## src/rtl/fifo_vc_arbiter_pkg.sv

```systemverilog
// Shared definitions for the virtual-channel FIFO arbiter: FSM encoding,
// default FIFO thresholds and default geometry.
package fifo_vc_arbiter_pkg;

    localparam int unsigned NUM_VC_DEF    = 4;
    localparam int unsigned WORD_SIZE_DEF = 10;
    localparam int unsigned PTR_SIZE_DEF  = 3;
    localparam int unsigned VC_BITS_DEF   = 2;

    localparam int unsigned UMBRAL_AE_DEF = 2;
    localparam int unsigned UMBRAL_AF_DEF = 6;

    typedef enum logic [1:0] {
        ST_RESET  = 2'd0,
        ST_INIT   = 2'd1,
        ST_IDLE   = 2'd2,
        ST_ACTIVE = 2'd3
    } state_t;

endpackage

```

## src/rtl/fifo_vc_arbiter_if.sv

```systemverilog
// Handshake bundle between the arbiter, the input VC FIFOs and the output FIFO.
interface fifo_vc_arbiter_if
    import fifo_vc_arbiter_pkg::*;
#(
    parameter int unsigned NUM_VC    = NUM_VC_DEF,
    parameter int unsigned WORD_SIZE = WORD_SIZE_DEF
) ();

    logic [NUM_VC-1:0]           vc_empty;
    logic [NUM_VC*WORD_SIZE-1:0] vc_data;
    logic [NUM_VC-1:0]           vc_rd_en;
    logic                        out_full;
    logic                        out_almost_full;
    logic                        out_wr_en;
    logic [WORD_SIZE-1:0]        out_data;

    modport master (
        input  vc_empty, vc_data, out_full, out_almost_full,
        output vc_rd_en, out_wr_en, out_data
    );

    modport slave (
        output vc_empty, vc_data, out_full, out_almost_full,
        input  vc_rd_en, out_wr_en, out_data
    );

endinterface

```

## src/rtl/fifo_vc_arbiter_rr_priority_picker.sv

```systemverilog
// Combinational round-robin picker: first requester after last_grant wins,
// last_grant itself has lowest priority.
module rr_priority_picker
    import fifo_vc_arbiter_pkg::*;
#(
    parameter int unsigned NUM_VC  = NUM_VC_DEF,
    parameter int unsigned VC_BITS = VC_BITS_DEF
) (
    input  logic [NUM_VC-1:0]  req,
    input  logic [VC_BITS-1:0] last_grant,
    output logic [NUM_VC-1:0]  grant,
    output logic [VC_BITS-1:0] grant_idx,
    output logic               grant_valid
);

    logic [VC_BITS-1:0] idx;

    // Walk from lowest to highest priority so the highest-priority hit is written last.
    always_comb begin
        grant       = '0;
        grant_idx   = '0;
        grant_valid = 1'b0;
        idx         = '0;
        for (int unsigned k = 0; k < NUM_VC; k++) begin
            idx = last_grant + VC_BITS'(NUM_VC - k);
            if (req[idx]) begin
                grant_idx   = idx;
                grant_valid = 1'b1;
            end
        end
        if (grant_valid) begin
            grant[grant_idx] = 1'b1;
        end
    end

endmodule

```

## src/rtl/fifo_vc_arbiter.sv

```systemverilog
// Round-robin drain of NUM_VC input FIFOs into one output FIFO, plus the
// FIFO configuration (thresholds, init strobe) owned by this block.
module fifo_vc_arbiter
    import fifo_vc_arbiter_pkg::*;
#(
    parameter int unsigned NUM_VC    = NUM_VC_DEF,
    parameter int unsigned WORD_SIZE = WORD_SIZE_DEF,
    parameter int unsigned PTR_SIZE  = PTR_SIZE_DEF,
    parameter int unsigned VC_BITS   = VC_BITS_DEF
) (
    input  logic                 clk,
    input  logic                 reset_L,
    input  logic                 init,
    input  logic [PTR_SIZE-1:0]  umbral_ae_in,
    input  logic [PTR_SIZE-1:0]  umbral_af_in,
    fifo_vc_arbiter_if.master    bus,
    output logic                 fifo_init,
    output logic [PTR_SIZE-1:0]  umbral_ae,
    output logic [PTR_SIZE-1:0]  umbral_af,
    output logic [1:0]           state,
    output logic [VC_BITS-1:0]   last_grant,
    output logic                 error
);

    state_t             state_q, state_d;
    logic               ready;
    logic               pop;
    logic [NUM_VC-1:0]  req;
    logic [NUM_VC-1:0]  pick_onehot;
    logic [VC_BITS-1:0] pick_idx;
    logic               pick_valid;
    logic               pend_valid;
    logic [VC_BITS-1:0] pend_idx;

    assign ready = !bus.out_full && !bus.out_almost_full;
    assign req   = ~bus.vc_empty;

    rr_priority_picker #(
        .NUM_VC  (NUM_VC),
        .VC_BITS (VC_BITS)
    ) u_picker (
        .req         (req),
        .last_grant  (last_grant),
        .grant       (pick_onehot),
        .grant_idx   (pick_idx),
        .grant_valid (pick_valid)
    );

    always_ff @(posedge clk or negedge reset_L) begin
        if (!reset_L) begin
            state_q <= ST_RESET;
        end else begin
            state_q <= state_d;
        end
    end

    // init wins over a pending pop in both IDLE and ACTIVE.
    always_comb begin
        state_d = state_q;
        pop     = 1'b0;
        case (state_q)
            ST_RESET: state_d = ST_INIT;
            ST_INIT: begin
                if (!init) state_d = ST_IDLE;
            end
            ST_IDLE: begin
                if (init) state_d = ST_INIT;
                else if (ready && pick_valid) state_d = ST_ACTIVE;
            end
            ST_ACTIVE: begin
                if (init) state_d = ST_INIT;
                else if (ready && pick_valid) pop = 1'b1;
                else state_d = ST_IDLE;
            end
            default: state_d = ST_RESET;
        endcase
    end

    assign bus.vc_rd_en = pop ? pick_onehot : '0;
    assign fifo_init    = (state_q == ST_INIT);
    assign state        = state_q;

    // Input FIFO data shows up the cycle after rd_en, so the push mux uses the
    // pipelined grant index against live vc_data rather than a registered word.
    assign bus.out_wr_en = pend_valid;
    assign bus.out_data  = pend_valid ? bus.vc_data[pend_idx*WORD_SIZE +: WORD_SIZE] : '0;

    always_ff @(posedge clk or negedge reset_L) begin
        if (!reset_L) begin
            pend_valid <= 1'b0;
            pend_idx   <= '0;
            last_grant <= VC_BITS'(NUM_VC - 1);
            error      <= 1'b0;
        end else begin
            pend_valid <= pop;
            if (pop) begin
                pend_idx   <= pick_idx;
                last_grant <= pick_idx;
            end
            if (pend_valid && bus.out_full) begin
                error <= 1'b1;
            end
        end
    end

    always_ff @(posedge clk or negedge reset_L) begin
        if (!reset_L) begin
            umbral_ae <= PTR_SIZE'(UMBRAL_AE_DEF);
            umbral_af <= PTR_SIZE'(UMBRAL_AF_DEF);
        end else if (state_q == ST_INIT) begin
            umbral_ae <= umbral_ae_in;
            umbral_af <= umbral_af_in;
        end
    end

endmodule

```

## src/flat_wrapper.sv

```systemverilog
// flat-port wrapper written by rule: the top's interface ports become plain ports
module fifo_vc_arbiter_flat import fifo_vc_arbiter_pkg::*;
#(
    parameter int unsigned NUM_VC    = NUM_VC_DEF,
    parameter int unsigned WORD_SIZE = WORD_SIZE_DEF,
    parameter int unsigned PTR_SIZE  = PTR_SIZE_DEF,
    parameter int unsigned VC_BITS   = VC_BITS_DEF
)
  (clk, reset_L, init, umbral_ae_in, umbral_af_in, fifo_init, umbral_ae, umbral_af, state, last_grant, error, bus_vc_empty, bus_vc_data, bus_out_full, bus_out_almost_full, bus_vc_rd_en, bus_out_wr_en, bus_out_data);
  fifo_vc_arbiter_if #(.NUM_VC(NUM_VC), .WORD_SIZE(WORD_SIZE)) bus_i ();
  input  logic clk;
  input  logic reset_L;
  input  logic init;
  input  logic [PTR_SIZE-1:0] umbral_ae_in;
  input  logic [PTR_SIZE-1:0] umbral_af_in;
  output logic fifo_init;
  output logic [PTR_SIZE-1:0] umbral_ae;
  output logic [PTR_SIZE-1:0] umbral_af;
  output logic [1:0] state;
  output logic [VC_BITS-1:0] last_grant;
  output logic error;
  input wire logic [$bits(bus_i.vc_empty)-1:0] bus_vc_empty;
  input wire logic [$bits(bus_i.vc_data)-1:0] bus_vc_data;
  input wire logic [$bits(bus_i.out_full)-1:0] bus_out_full;
  input wire logic [$bits(bus_i.out_almost_full)-1:0] bus_out_almost_full;
  output wire logic [$bits(bus_i.vc_rd_en)-1:0] bus_vc_rd_en;
  output wire logic [$bits(bus_i.out_wr_en)-1:0] bus_out_wr_en;
  output wire logic [$bits(bus_i.out_data)-1:0] bus_out_data;
  assign bus_i.vc_empty = bus_vc_empty;
  assign bus_i.vc_data = bus_vc_data;
  assign bus_i.out_full = bus_out_full;
  assign bus_i.out_almost_full = bus_out_almost_full;
  assign bus_vc_rd_en = bus_i.vc_rd_en;
  assign bus_out_wr_en = bus_i.out_wr_en;
  assign bus_out_data = bus_i.out_data;
  fifo_vc_arbiter #(.NUM_VC(NUM_VC), .WORD_SIZE(WORD_SIZE), .PTR_SIZE(PTR_SIZE), .VC_BITS(VC_BITS)) u_core (.clk(clk), .reset_L(reset_L), .init(init), .umbral_ae_in(umbral_ae_in), .umbral_af_in(umbral_af_in), .bus(bus_i), .fifo_init(fifo_init), .umbral_ae(umbral_ae), .umbral_af(umbral_af), .state(state), .last_grant(last_grant), .error(error));
endmodule
```

## config.mk

```make
export PLATFORM = ihp-sg13g2
export DESIGN_NAME = fifo_vc_arbiter_flat
export DESIGN_NICKNAME = d
export VERILOG_FILES = /design/src/rtl/fifo_vc_arbiter_pkg.sv /design/src/rtl/fifo_vc_arbiter_if.sv /design/src/rtl/fifo_vc_arbiter_rr_priority_picker.sv /design/src/rtl/fifo_vc_arbiter.sv /design/src/flat_wrapper.sv
export SDC_FILE = /design/constraint.sdc
export NUM_CORES = 1
export LEC_CHECK = 0
export ABC_AREA = 0
export BUFFER_PORTS_ARGS = -buffer_cell sg13g2_buf_4
export CAP_MARGIN = 25
export CORE_MARGIN = 22
export CORE_UTILIZATION = 38
export CTS_CLUSTER_SIZE = 5
export DETAILED_ROUTE_END_ITERATION = 10
export GPL_TIMING_DRIVEN = 0
export PLACE_DENSITY = 0.78
export SYNTH_ARGS = -nofsm -noshare
export SYNTH_HDL_FRONTEND = slang
export SYNTH_SLANG_ARGS = --single-unit
export TNS_END_PERCENT = 1
```

## constraint.sdc

```tcl
create_clock -name clk -period 1.56 [get_ports clk]
set_input_delay 0.156 -clock clk [delete_from_list [all_inputs] [get_ports clk]]
set_output_delay 0.156 -clock clk [all_outputs]
set_load 0.01 [all_outputs]
```

## ihp-sg13g2_excerpts/config.mk

```make
# Some lines of ihp-sg13g2/config.mk
# A value set with ?= is a default, which the design's own settings replace.
export DONT_USE_CELLS += \
sg13g2_lgcp_1 \
sg13g2_sighold \
sg13g2_slgcp_1 \
sg13g2_dfrbp_2
export CORE_MARGIN ?= 17.5
export PLACE_DENSITY ?= 0.65
export MIN_ROUTING_LAYER    ?= Metal2
export MAX_ROUTING_LAYER    ?= Metal5
```

## ihp-sg13g2_excerpts/tech.lef

```lef
# Some lines of ihp-sg13g2/lef/sg13g2_tech.lef
LAYER Metal1
  TYPE ROUTING ;
  DIRECTION HORIZONTAL ;
  PITCH 0.42 ;
  WIDTH 0.16 ;
END Metal1
LAYER Metal2
  TYPE ROUTING ;
  DIRECTION VERTICAL ;
  PITCH 0.48 ;
  WIDTH 0.20 ;
END Metal2
LAYER Metal3
  TYPE ROUTING ;
  DIRECTION HORIZONTAL ;
  PITCH 0.42 ;
  WIDTH 0.20 ;
END Metal3
LAYER Metal4
  TYPE ROUTING ;
  DIRECTION VERTICAL ;
  PITCH 0.48 ;
  WIDTH 0.20 ;
END Metal4
LAYER Metal5
  TYPE ROUTING ;
  DIRECTION HORIZONTAL ;
  PITCH 0.42 ;
  WIDTH 0.20 ;
END Metal5
# Some lines of ihp-sg13g2/lef/sg13g2_stdcell.lef
SITE CoreSite
  CLASS CORE ;
  SIZE 0.48 BY 3.78 ;
END CoreSite
```

## ihp-sg13g2_excerpts/setRC.tcl

```tcl
# Some lines of ihp-sg13g2/setRC.tcl
# Resistance in kohm and capacitance in pF, per um of wire. Final timing uses extracted values instead.
set_layer_rc -layer Metal2 -resistance 2.53519E-03 -capacitance 1.69121E-04
set_layer_rc -layer Metal3 -resistance 1.54329E-03 -capacitance 1.82832E-04
set_layer_rc -layer Metal4 -resistance 6.31424E-04 -capacitance 1.66454E-04
set_layer_rc -layer Metal5 -resistance 6.84051E-04 -capacitance 8.57431E-05
set_wire_rc -signal -resistance 2.07259E-03 -capacitance 1.73072E-04
set_wire_rc -clock -resistance 2.48603E-03 -capacitance 1.44812E-04
```

## ihp-sg13g2_excerpts/cells.lib

```liberty
/* Excerpt of the cell library that the flow read, with its values unchanged. It holds, for a
   selection of cell families, the type with the most total area after synthesis (run 1). Some cells
   of the worst setup path after synthesis (run 1) are included. Delay tables are given for some
   arcs of that path, cut to the rows and columns near its slews and loads. The other tables are
   samples, cut to their first index points. Everything else is left out. */
/* ihp-sg13g2/lib/sg13g2_stdcell_typ_1p20V_25C.lib */
library (sg13g2_stdcell_typ_1p20V_25C) {
  delay_model : table_lookup;
  capacitive_load_unit (1,pf);
  leakage_power_unit : "1pW";
  time_unit : "1ns";
  voltage_unit : "1V";
  nom_temperature : 25;
  nom_voltage : 1.2;
  operating_conditions (sg13g2_stdcell_typ_1p20V_25C) {
    process : 1;
    temperature : 25;
    voltage : 1.2;
  }
  lu_table_template (TIMING_DELAY_7x7ds1) {
    variable_1 : input_net_transition;
    variable_2 : total_output_net_capacitance;
  }
  power_lut_template (passive_POWER_7x1ds1) {
    variable_1 : input_transition_time;
  }
  cell (sg13g2_and2_1) {
    area : 9.072;
    cell_leakage_power : 137.61;
    pin (X) {
      direction : "output";
      function : "(A*B)";
    }
    pin (A) {
      direction : "input";
      capacitance : 0.00254256;
    }
    pin (B) {
      direction : "input";
      capacitance : 0.00253612;
    }
  }
  cell (sg13g2_dfrbpq_1) {
    area : 48.9888;
    cell_leakage_power : 510.516;
    pin (Q) {
      direction : "output";
      function : "IQ";
      timing () {
        related_pin : "CLK";
        timing_sense : non_unate;
        timing_type : rising_edge;
        cell_rise (TIMING_DELAY_7x7ds1) {
          index_1 ("0.0186, 0.0966");
          index_2 ("0.001, 0.0234");
          values ( \
            "0.156312, 0.221556", \
            "0.193883, 0.259702" \
          );
        }
      }
    }
    pin (CLK) {
      direction : "input";
      capacitance : 0.00276968;
      internal_power () {
        rise_power (passive_POWER_7x1ds1) {
          index_1 ("0.0186, 0.0966");
          values ( \
            "0.0110468, 0.0106605" \
          );
        }
      }
    }
    pin (D) {
      direction : "input";
      capacitance : 0.00141962;
    }
    pin (RESET_B) {
      direction : "input";
      capacitance : 0.00508666;
    }
    ff (IQ,IQN) {
      clear : "RESET_B'";
      clocked_on : "CLK";
      next_state : "D";
    }
  }
  cell (sg13g2_mux4_1) {
    area : 38.1024;
    cell_leakage_power : 464.975;
    pin (X) {
      direction : "output";
      function : "(A0*(!S0*!S1))+(A1*(S0*!S1))+(A2*(!S0*S1))+(A3*(S0*S1))";
    }
    pin (A0) {
      direction : "input";
      capacitance : 0.0027824;
    }
    pin (A1) {
      direction : "input";
      capacitance : 0.00275974;
    }
    pin (A2) {
      direction : "input";
      capacitance : 0.00278105;
    }
    pin (A3) {
      direction : "input";
      capacitance : 0.00284281;
    }
    pin (S0) {
      direction : "input";
      capacitance : 0.00824878;
    }
    pin (S1) {
      direction : "input";
      capacitance : 0.00501805;
    }
  }
  cell (sg13g2_nand2_1) {
    area : 7.2576;
    cell_leakage_power : 81.2456;
    pin (Y) {
      direction : "output";
      function : "!(A*B)";
    }
    pin (A) {
      direction : "input";
      capacitance : 0.00288593;
    }
    pin (B) {
      direction : "input";
      capacitance : 0.00297812;
    }
  }
  cell (sg13g2_nand4_1) {
    area : 10.8864;
    pin (Y) {
      direction : "output";
      function : "!(A*B*C*D)";
      timing () {
        related_pin : "D";
        timing_sense : negative_unate;
        timing_type : combinational;
        cell_fall (TIMING_DELAY_7x7ds1) {
          index_1 ("0.0186, 0.0966");
          index_2 ("0.001, 0.0234");
          values ( \
            "0.0829563, 0.26089", \
            "0.108794, 0.289985" \
          );
        }
      }
    }
    pin (A) {
      direction : "input";
      capacitance : 0.00287103;
    }
    pin (B) {
      direction : "input";
      capacitance : 0.00301034;
    }
    pin (C) {
      direction : "input";
      capacitance : 0.00302907;
    }
    pin (D) {
      direction : "input";
      capacitance : 0.00299934;
    }
  }
  cell (sg13g2_nor2b_1) {
    area : 9.072;
    pin (Y) {
      direction : "output";
      function : "!(A+!B_N)";
      timing () {
        related_pin : "B_N";
        timing_sense : positive_unate;
        timing_type : combinational;
        cell_rise (TIMING_DELAY_7x7ds1) {
          index_1 ("0.0186, 0.0966, 0.174");
          index_2 ("0.001, 0.0234, 0.039");
          values ( \
            "0.0718906, 0.203199, 0.292994", \
            "0.105429, 0.236985, 0.327056", \
            "0.126989, 0.258726, 0.348764" \
          );
        }
      }
    }
    pin (A) {
      direction : "input";
      capacitance : 0.00292348;
    }
    pin (B_N) {
      direction : "input";
      capacitance : 0.00226593;
    }
  }
  cell (sg13g2_nor2b_2) {
    area : 12.7008;
    pin (Y) {
      direction : "output";
      function : "!(A+!B_N)";
      timing () {
        related_pin : "B_N";
        timing_sense : positive_unate;
        timing_type : combinational;
        cell_rise (TIMING_DELAY_7x7ds1) {
          index_1 ("0.0186, 0.0966, 0.174");
          index_2 ("0.001, 0.0468");
          values ( \
            "0.0785573, 0.213982", \
            "0.116584, 0.252127", \
            "0.14183, 0.278166" \
          );
        }
      }
    }
    pin (A) {
      direction : "input";
      capacitance : 0.00567165;
    }
    pin (B_N) {
      direction : "input";
      capacitance : 0.00268047;
    }
  }
  cell (sg13g2_nor3_2) {
    area : 16.3296;
    pin (Y) {
      direction : "output";
      function : "!(A+B+C)";
      timing () {
        related_pin : "A";
        timing_sense : negative_unate;
        timing_type : combinational;
        cell_rise (TIMING_DELAY_7x7ds1) {
          index_1 ("0.174, 0.3294, 0.6408");
          index_2 ("0.001, 0.0468, 0.078");
          values ( \
            "0.109775, 0.323608, 0.461461", \
            "0.128533, 0.362803, 0.502901", \
            "0.149125, 0.428172, 0.57874" \
          );
        }
      }
    }
    pin (A) {
      direction : "input";
      capacitance : 0.00575969;
    }
    pin (B) {
      direction : "input";
      capacitance : 0.0057518;
    }
    pin (C) {
      direction : "input";
      capacitance : 0.00557185;
    }
  }
}
```

## Use of the excerpt's cells after synthesis (run 1)

Instances and area:

| cell type | count | area (sq um) |
|---|---|---|
| dfrbpq_1 | 14 | 685.8 |
| mux4_1 | 10 | 381.0 |
| and2_1 | 11 | 99.8 |
| nand2_1 | 7 | 50.8 |
| nand4_1 | 3 | 32.7 |
| nor2b_1 | 2 | 18.1 |
| nor3_2 | 1 | 16.3 |
| nor2b_2 | 1 | 12.7 |
| other types (14) | 41 | 379.2 |
| all cells | 90 | 1676.5 |

## Slew, load and delay along the worst setup path after synthesis (run 1)

OpenSTA, ideal clock, no wires.

| start of the path | value |
|---|---|
| path kind | register to output |
| launch clock arrival | 0.0000 ns |

Arcs:

| cell type | pins | edge in and out | slew at the input (ns) | fanout | load capacitance (pF) | cell delay (ns) |
|---|---|---|---|---|---|---|
| dfrbpq_1 | CLK -> Q | rise -> rise | 0.0000 | 4 | 0.0189 | 0.1993 |
| nor2b_2 | B_N -> Y | rise -> rise | 0.0857 | 2 | 0.0062 | 0.1268 |
| nand4_1 | D -> Y | rise -> fall | 0.0456 | 6 | 0.0202 | 0.2452 |
| nor3_2 | A -> Y | fall -> rise | 0.2536 | 4 | 0.0105 | 0.1661 |
| nor2b_1 | B_N -> Y | rise -> rise | 0.1178 | 1 | 0.0100 | 0.1642 |

| at the end point | value |
|---|---|
| data arrival time | 0.9015 ns |
| required time | 1.4040 ns |
| slack | 0.5025 ns |

==> results of run 1 <==
logic make-up after synthesis:
logic type / share of synthesized area
multiplexers: 0.260
flip-flops: 0.409
AND/OR/NAND/NOR: 0.210
buffers and inverters: 0.0444
AO/OA/AOI/OAI: 0.0768
layer usage:
metal,routed length (um),vias up,GRT usage,part of all wire
Metal1,-,520,-,-
Metal2,3350,395,0.171,0.65
Metal3,1790,8,0.0737,0.35
Metal4,29,0,0,0.0056
Metal5,0,-,0,0
flip-flops by register name (all words and copies together) (netlist names):
register,cells
u_core.bus.out_wr_en,1
u_core.error,1
u_core.last_grant,2
u_core.pend_idx,2
u_core.state,2
u_core.umbral_ae,3
u_core.umbral_af,3
metrics by stage:
| step | setup slack, ns | area (um2) | hold WS [ns] | power (uW) |
|---|---|---|---|---|
| global route | 0.00977 | 2920 | 0.111 | 1240 |
| CTS | 0.0892 | 2920 | 0.119 | 1200 |
| floorplan | 0.502 | 1680 | 0.220 | 895 |
| global placement | 0.346 | 2850 | 0.273 | 1090 |
| detailed placement | 0.300 | 2900 | 0.278 | 1100 |
| finish | 0.108 | 2920 | 0.125 | 1190 |
critical path: cells and delay by family (launching register included):
kind	cells	cell delay, ns
buffers and inverters	3	0.51
AND/OR/NAND/NOR	1	0.08
multiplexers	1	0.32
flip-flops	1	0.22
path summary, 6_finish.rpt:
kind                                                 startpoint                         endpoint  slack, ns  cells after the start
min in group asynchronous                               reset_L  u_core.umbral_af[0]$_DFFE_PN0P_       0.35                      2
worst min register to register  u_core.umbral_ae[1]$_DFFE_PN1P_  u_core.umbral_ae[1]$_DFFE_PN1P_       0.30                      2
worst max register to register      u_core.state[0]$_DFFE_PN0P_   u_core.pend_idx[1]$_DFFE_PN0P_       0.49                      4
max in group asynchronous                               reset_L   u_core.bus.out_wr_en$_DFF_PN0_       1.13                      2
worst max-delay path             u_core.pend_idx[0]$_DFFE_PN0P_                  bus_out_data[2]       0.11                      5
worst min-delay path                                       init      u_core.state[1]$_DFFE_PN0P_       0.13                      2
power by group:
part           internal [uW]  switching, uW
Clock                   38.6           62.9
Sequential               566           28.4
Combinational            330            166
synthesized netlist by cell type:
cell	instances	area, um2
a21o_1	3	38.1
a21oi_1	5	45.4
and2_1	11	99.8
and3_1	1	12.7
buf_1	3	21.8
buf_2	1	9.07
dfrbpq_1	14	686
inv_1	8	43.5
mux2_1	3	54.4
mux4_1	10	381
nand2_1	7	50.8
nand2b_1	5	45.4
nand3_1	1	9.07
nand4_1	3	32.7
nor2_1	3	21.8
nor2_2	1	10.9
nor2b_1	2	18.1
nor2b_2	1	12.7
nor3_1	1	9.07
nor3_2	1	16.3
o21ai_1	5	45.4
or3_1	1	12.7
area by class of cell:
type	count	area (um2)
Timing Repair Buffer	87	1220
Buffer	4	30.8
Inverter	8	43.5
Multi-Input combinational cell	64	916
Sequential cell	14	686
Fill cell	211	1330
Clock buffer	3	27.2
==> impl_metrics.csv, run 1 <==
group,metric,value,unit
run_status,outcome,"completed",
clock_tree,clock-sinks,14,
critical_path,crit_required,1.40,ns
timing,skew,0.00288,ns
timing,post-route-period-util,0.931,
cells_and_area,antenna_cells,0,
synth,synth.avg_cell_area,18.6,um2
cells_and_area,final_core_util,0.687,
critical_path,criticalPathCategory,"flip-flop to primary output",
critical_path,slowest_delay,0.32,ns
clock_tree,cts.reportedPaths.clkPinSlew,0.07,ns
routing,drc,0,
placement,hpwl,4810,um
clock_tree,cts-root-buf,"buf_2",
flow_run,max-cap-violations,0,
die,dieHeight,110,um
critical_path,cp_max_fo,8,
global_route,antenna_found_initial,0,
clock_tree,cts_setup_buffers,0,
die,ioPinCount,82,
routing,avgViaCountPerCell,5.13,
pwr,power.leakage,0.111,uW
hold_path,hold_class,"input port to flip-flop",
placement,port-buffer-count,81,
timing,max-slew-margin-rel,0.858,
die,core,4260,um2
critical_path,start_kind,"flip-flop",
cells_and_area,layout-drive-gt1-share,0.489,
die,rows,17,
routing,firstDrtPassIters,4,
routing,wire_per_inst,28.7,um
global_route,grt.total_usage,0.0579,
critical_path,path_cells,"buf_2, buf_1, mux4_1, and2_1, buf_4",
global_route,grt_overflow,0,
pwr,p_per_area,408,nW/um2
die,initial_core_util,0.394,
global_route,grt_max_degree,9,
synth,syn_inst,90,
clock_tree,cts_resized,0,
synth,ys_seq_area_frac,0.409,
synth,ys_seq_elements,14,
routing,routed-via-count,923,
clock_tree,clockBufferDepth,2,
clock_tree,clk_latency,0.17,ns
clock_tree,cts_buffers,3,
clock_tree,htreeDepth,1,
timing,rsz0062_at_grt,"no",
pwr,worst_ir_drop_vdd,4.64,mV
placement,dp_cells,177,
synth,yosys_warnings,1,
routing,final_antenna_net_count,0,
synth,synthesis.nets,145,
critical_path,endpoint_kind,"primary output",
timing,fanout_violations,0,
cells_and_area,final_common_cell,"buf_4",
global_route,grt_pass1_wl,7420,um
cells_and_area,final_nets,237,
die,fp.dieW,110,um
synth,synth.distinct_cells,22,
clock_tree,cts_tree,"built",
critical_path,cpMaxStageDelayCell,"mux4_1",
critical_path,cp.arrival,1.30,ns
routing,drt-initial-drc-count,27,
cells_and_area,instances_no_fill,180,
timing,period_minus_slack,1.45,ns
cells_and_area,syn_to_final_growth,74.4,%
timing,slew_violations,0,
routing,wirelength,5170,um
die,nWellTaps,0,
synth,mappedNetlistArea,1680,um2
timing,max_freq,689,MHz
global_route,grt_pass1_vias,983,
timing,tightest_slew,0.356,ns
timing,setup_violations,0,
cells_and_area,layout_common_cells,"buf_4, dfrbpq_1, and2_1",
clock_tree,cts_hold_buf,0,
die,dieArea,12200,um2
timing,setup_tns,0,ns
timing,hold_viol_final,0,
placement,place_congestion,0.567,
(Power assumes the default switching activity.)
==> inputs of run 2 (changes only) <==
--- a/config.mk
+++ b/config.mk
@@ -8,12 +8,12 @@
 export ABC_AREA = 0
 export BUFFER_PORTS_ARGS = -buffer_cell sg13g2_buf_4
 export CAP_MARGIN = 25
-export CORE_MARGIN = 22
-export CORE_UTILIZATION = 38
+export CORE_AREA = 22 22 85 88
 export CTS_CLUSTER_SIZE = 5
 export DETAILED_ROUTE_END_ITERATION = 10
+export DIE_AREA = 0 0 107 110
 export GPL_TIMING_DRIVEN = 0
-export PLACE_DENSITY = 0.78
+export PLACE_DENSITY = 0.86
 export SYNTH_ARGS = -nofsm -noshare
 export SYNTH_HDL_FRONTEND = slang
 export SYNTH_SLANG_ARGS = --single-unit
==> impl_metrics.csv, run 2 (synthesized netlist as in run 1, its figures left out) <==
group,metric,value,unit
routing,routed-via-count,949,
die,ioPinCount,82,
cells_and_area,final_common_cell,"buf_4",
routing,wirelength,5630,um
die,core,4040,um2
cells_and_area,fillers,182,
cells_and_area,reg_top3,"u_core.umbral_ae (3), u_core.umbral_af (3)",
die,nWellTaps,0,
clock_tree,cts_hold_buf,0,
global_route,antenna_found_initial,0,
critical_path,regToRegSetupSlack,0.50,ns
placement,port-buffer-count,81,
clock_tree,cts_tree,"built",
timing,fanout_violations,0,
clock_tree,clock-sinks,14,
die,dieHeight,110,um
timing,skew,0.00322,ns
routing,wl_metal2,3280,um
cells_and_area,final_nets,237,
critical_path,cp_max_fo,8,
cells_and_area,layout-drive-gt1-share,0.489,
timing,period_minus_slack,1.47,ns
routing,wire_per_inst,31.3,um
cells_and_area,syn_to_final_growth,74.4,%
clock_tree,clockBufferDepth,2,
timing,max-slew-margin-rel,0.849,
routing,firstDrtPassIters,4,
cells_and_area,register_area,686,um2
timing,hold_viol_final,0,
clock_tree,cts_setup_buffers,0,
routing,avgViaCountPerCell,5.27,
cells_and_area,instances_no_fill,180,
timing,tightest_slew,0.378,ns
global_route,grt.total_usage,0.0651,
global_route,grt_pass1_wl,8060,um
routing,drc,0,
routing,dr_wl_metal4,66,um
run_status,outcome,"completed",
timing,setup_violations,0,
timing,whs,0.129,ns
cells_and_area,multiInputGateArea,916,um2
critical_path,crit_required,1.40,ns
critical_path,criticalPathCategory,"flip-flop to primary output",
cells_and_area,antenna_cells,0,
timing,slew_violations,0,
routing,final_antenna_net_count,0,
placement,dp_cells,177,
hold_path,hold_class,"input port to flip-flop",
pwr,p_per_area,410,nW/um2
critical_path,endpoint_kind,"primary output",
die,dieArea,11800,um2
pwr,power.leakage,0.0998,uW
die,initial_core_util,0.415,
clock_tree,htreeDepth,1,
pwr,worst_ir_drop_vdd,2.91,mV
timing,post-route-period-util,0.943,
timing,max_freq,680,MHz
placement,hpwl,5180,um
clock_tree,cts.reportedPaths.clkPinSlew,0.07,ns
clock_tree,cts-root-buf,"buf_2",
clock_tree,cts_resized,0,
routing,dr_wl_metal3,2280,um
flow_run,max-cap-violations,0,
pwr,p_total,1200,uW
clock_tree,clk_latency,0.17,ns
global_route,grt_pass1_vias,990,
global_route,grt_max_degree,9,
placement,place_congestion,0.595,
critical_path,start_kind,"flip-flop",
critical_path,cp.arrival,1.31,ns
cells_and_area,layout_common_cells,"buf_4, dfrbpq_1, and2_1",
timing,setup_tns,0,ns
die,rows,17,
timing,rsz0062_at_grt,"no",
clock_tree,cts_buffers,3,
routing,drt-initial-drc-count,50,
global_route,grt_overflow,0,
die,fp.dieW,107,um
## run 2: where the power goes
part           internal [uW]  total [uW]  switching [uW]
logic                    331         500             169
registers                565         595            30.1
clock network           38.7         105            65.9
total                    935        1200             265
## run 2: final timing paths
| kind | start | end | cells after the start |
|---|---|---|---|
| max | u_core.pend_idx[0]$_DFFE_PN0P_ | bus_out_data[2] | 5 |
| min reg2reg | u_core.error$_DFFE_PN0P_ | u_core.error$_DFFE_PN0P_ | 1 |
| min in group asynchronous | reset_L | u_core.pend_idx[1]$_DFFE_PN0P_ | 2 |
| max in group asynchronous | reset_L | u_core.bus.out_wr_en$_DFF_PN0_ | 2 |
| min | init | u_core.state[1]$_DFFE_PN0P_ | 2 |
| max reg2reg | u_core.state[0]$_DFFE_PN0P_ | u_core.pend_idx[1]$_DFFE_PN0P_ | 4 |
## run 2: layer usage
layer,track usage,share of wire,up-vias
Metal1,-,-,519
Metal4,0,0.012,0
Metal2,0.181,0.58,423
Metal5,0,0,-
Metal3,0.0901,0.41,7
## run 2: final cells by class
class / instances / share of cell area
Sequential cell: 14 / 0.235
Buffer: 4 / 0.0106
Timing Repair Buffer: 87 / 0.417
Inverter: 8 / 0.0149
Multi-Input combinational cell: 64 / 0.313
Clock buffer: 3 / 0.00931
## run 2: worst max-delay path: stages, from the launching register on
cell and delay, ns:
dfrbpq_1 0.23, buf_2 0.11, buf_1 0.32, mux4_1 0.32, and2_1 0.09, buf_4 0.08
## run 2: through the flow
step	utilization	setup slack (ns)	instance area (um2)
after floorplan	-	0.502	1680
after global placement	0.706	0.351	2850
after detailed placement	0.717	0.283	2900
after CTS	0.723	0.0738	2920
after global routing	0.723	0.0271	2920
final	0.723	0.0896	2920
==> inputs of run 3 (changes only) <==
--- a/config.mk
+++ b/config.mk
@@ -5,15 +5,16 @@
 export SDC_FILE = /design/constraint.sdc
 export NUM_CORES = 1
 export LEC_CHECK = 0
-export ABC_AREA = 0
+export ABC_AREA = 1
 export BUFFER_PORTS_ARGS = -buffer_cell sg13g2_buf_4
 export CAP_MARGIN = 25
-export CORE_AREA = 22 22 85 88
+export CORE_MARGIN = 22
+export CORE_UTILIZATION = 49
 export CTS_CLUSTER_SIZE = 5
 export DETAILED_ROUTE_END_ITERATION = 10
-export DIE_AREA = 0 0 107 110
 export GPL_TIMING_DRIVEN = 0
-export PLACE_DENSITY = 0.86
+export MAX_ROUTING_LAYER = Metal4
+export PLACE_DENSITY = 0.91
 export SYNTH_ARGS = -nofsm -noshare
 export SYNTH_HDL_FRONTEND = slang
 export SYNTH_SLANG_ARGS = --single-unit
==> impl_metrics.csv, run 3 <==
group,metric,value,unit
synth,ys_seq_area_frac,0.329,
pwr,p_int,1120,uW
global_route,grt_pass1_wl,9760,um
cells_and_area,final_common_cell,"buf_4",
synth,syn_inst,170,
pwr,seqPwrFrac,0.361,
synth,mappedNetlistArea,2090,um2
synth,ys_top_cells_by_count,"a21oi_1, inv_1, nand2b_1, nand2_1, nand3_1",
timing,fanout_violations,0,
synth,synth_top_cell_area_share,0.329,
global_route,antenna_found_initial,0,
die,rows,17,
synth,yosys.area.top_type,"dfrbpq_1",
cells_and_area,layout_common_cells,"buf_4, buf_1, a21oi_1",
global_route,grt_max_degree,9,
cells_and_area,layout-drive-gt1-share,0.383,
critical_path,criticalPathCategory,"flip-flop to primary output",
die,dieHeight,109,um
cells_and_area,reg_top3,"u_core.umbral_ae (3), u_core.umbral_af (3)",
critical_path,regToRegSetupSlack,0.36,ns
synth,ys_seq_elements,14,
clock_tree,clk_latency,0.18,ns
timing,hold_viol_final,0,
placement,port-buffer-count,81,
global_route,grt_overflow,0,
die,dieArea,11900,um2
critical_path,worst-r2r-cell-count,11,
placement,place_congestion,0.750,
synth,synth_area_leaders,"dfrbpq_1, a21oi_1, nand2b_1, nand3_1, nand2_1",
clock_tree,cts_hold_buf,0,
critical_path,r2r_start,"u_core.last_grant[0]$_DFFE_PN1P_",
timing,setup_violations,0,
placement,hpwl,5710,um
placement,pre_cts_ws,0.0535,ns
pwr,power.switching,659,uW
synth,synth.avg_cell_area,12.3,um2
pwr,p_per_area,515,nW/um2
timing,post-route-period-util,0.945,
routing,avgViaCountPerCell,5.17,
cells_and_area,final_cell_area,3450,um2
hold_path,hold_class,"input port to flip-flop",
routing,drc,0,
timing,whs,0.112,ns
clock_tree,clockBufferDepth,2,
hold_path,whs_path_depth,2,
die,nWellTaps,0,
routing,routed-via-count,1417,
pwr,power.leakage,0.0745,uW
pwr,worst_ir_drop_vdd,4.86,mV
routing,wire_per_inst,23.9,um
routing,firstDrtPassIters,4,
timing,max-slew-margin-rel,0.910,
clock_tree,cts_tree,"built",
critical_path,crit_required,1.40,ns
die,initial_core_util,0.501,
critical_path,cp_max_fo,8,
global_route,grt.total_usage,0.104,
cells_and_area,antenna_cells,0,
clock_tree,cts.reportedPaths.clkPinSlew,0.07,ns
cells_and_area,syn_to_final_growth,65.5,%
timing,slew_violations,0,
synth,synthesis.nets,225,
pwr,power_frac_comb,0.578,
clock_tree,htreeDepth,1,
routing,final_antenna_net_count,0,
routing,wirelength,6550,um
hold_path,holdPathEnd,"u_core.umbral_af[1]$_DFFE_PN1P_",
flow_run,max-cap-violations,0,
routing,drt-initial-drc-count,73,
placement,postPlaceCellArea,3340,um2
cells_and_area,instances_no_fill,274,
routing,dr_wl_metal4,106,um
die,fp.dieW,109,um
placement,dp_cells,262,
synth,yosys_warnings,1,
timing,max_freq,678,MHz
timing,period_minus_slack,1.47,ns
pwr,sw_frac_of_total,0.371,
clock_tree,clock-sinks,14,
hold_path,hp-start,"umbral_af_in[1]",
run_status,outcome,"completed",
global_route,grt_pass1_vias,1412,
critical_path,start_kind,"flip-flop",
synth,dominantRegCellSynth,"dfrbpq_1",
pwr,clkPwrFrac,0.061,
synth,synth.distinct_cells,24,
die,core,4160,um2
timing,skew,0.00250,ns
synth,synth_most_common_cell,"a21oi_1",
routing,dr_wl_metal3,2760,um
timing,worst_slack,0.0853,ns
critical_path,endpoint_kind,"primary output",
clock_tree,cts-root-buf,"buf_2",
cells_and_area,final_nets,331,
clock_tree,cts_buffers,3,
critical_path,cp.arrival,1.32,ns
timing,tightest_slew,0.225,ns
critical_path,r2r-end,"u_core.pend_idx[1]$_DFFE_PN0P_",
routing,wl_metal2,3690,um
die,ioPinCount,82,
[run 3: changes by cell type in the layout (fill, tap and decap cells not counted), moves of 3 or more]
cell and delta:
buf_1 +17, nand2_1 +10, and2_1 -11, nand4_1 -3
a21oi_1 +20, nand3_1 +17, o21ai_1 +8, nand2_2 +10
nand2b_1 +16, inv_1 +13, mux4_1 -10
[run 3: metrics by stage]
| stage | power (uW) | utilization | TNS [ns] |
|---|---|---|---|
| 2_1_floorplan | 1280 | - | 0 |
| 3_3_place_gp | 1560 | 0.783 | 0 |
| 3_5_place_dp | 1620 | 0.803 | 0 |
| 4_1_cts | 1740 | 0.811 | 0 |
| 5_1_grt | 1910 | 0.829 | -0.0279 |
| 6_report | 1780 | 0.829 | 0 |
[run 3: final cells by class]
| cell class | instances | area, um2 |
|---|---|---|
| Sequential cell | 14 | 688 |
| Timing Repair Buffer | 102 | 1370 |
| Fill cell | 191 | 711 |
| Buffer | 6 | 43.5 |
| Inverter | 23 | 140 |
| Multi-Input combinational cell | 126 | 1190 |
| Clock buffer | 3 | 27.2 |
[run 3: kinds of logic (layout without fill, tap and decap cells)]
group | Yosys count | count (layout) | share of synthesized area
mux | 3 | 3 | 0.0261
buf+inv | 30 | 134 | 0.110
simple gates | 80 | 80 | 0.337
xor+xnor | 2 | 2 | 0.0139
flops | 14 | 14 | 0.329
compound gates | 41 | 41 | 0.185
[run 3: power by group through the flow]
stage	combinational [uW]	sequential (uW)	clock, uW
after floorplan	638	639	0
after global placement	923	640	0
after detailed placement	979	643	0
after CTS	991	636	110
after global routing	1130	649	125
final	1030	643	108
[run 3: repair_timing]
item,4_1_cts,5_1_grt
pin swaps,1,3
setup buffers,0,10
resized for setup,3,7
setup endpoints to repair,4,4
[run 3: how the worst max path moves through the flow]
stage,depth (start not counted),endpoint,from
2_1_floorplan,10,bus_vc_rd_en[2],u_core.last_grant[0]$_DFFE_PN1P_
3_5_place_dp,12,bus_vc_rd_en[1],u_core.last_grant[0]$_DFFE_PN1P_
5_1_grt,11,bus_vc_rd_en[2],u_core.last_grant[0]$_DFFE_PN1P_
4_1_cts,12,bus_vc_rd_en[1],u_core.last_grant[0]$_DFFE_PN1P_
3_3_place_gp,11,bus_vc_rd_en[2],u_core.last_grant[0]$_DFFE_PN1P_
6_report,11,bus_vc_rd_en[3],u_core.last_grant[0]$_DFFE_PN1P_
[run 3: worst max-delay path, cell delays in order, from the launching register on]
cell and delay (ns):
dfrbpq_2 0.24, buf_16 0.09, inv_8 0.03, nand2_2 0.03, nand2_2 0.07, nand2_2 0.06, nand2b_2 0.10, nand3_1 0.18
nor2_2 0.11, inv_2 0.06, a21oi_2 0.07, buf_4 0.10
[run 3: layer usage]
layer   part of all wire  GRT usage
Metal2              0.56      0.198
Metal3              0.42      0.111
Metal4             0.016          0
Metal5                 0          -
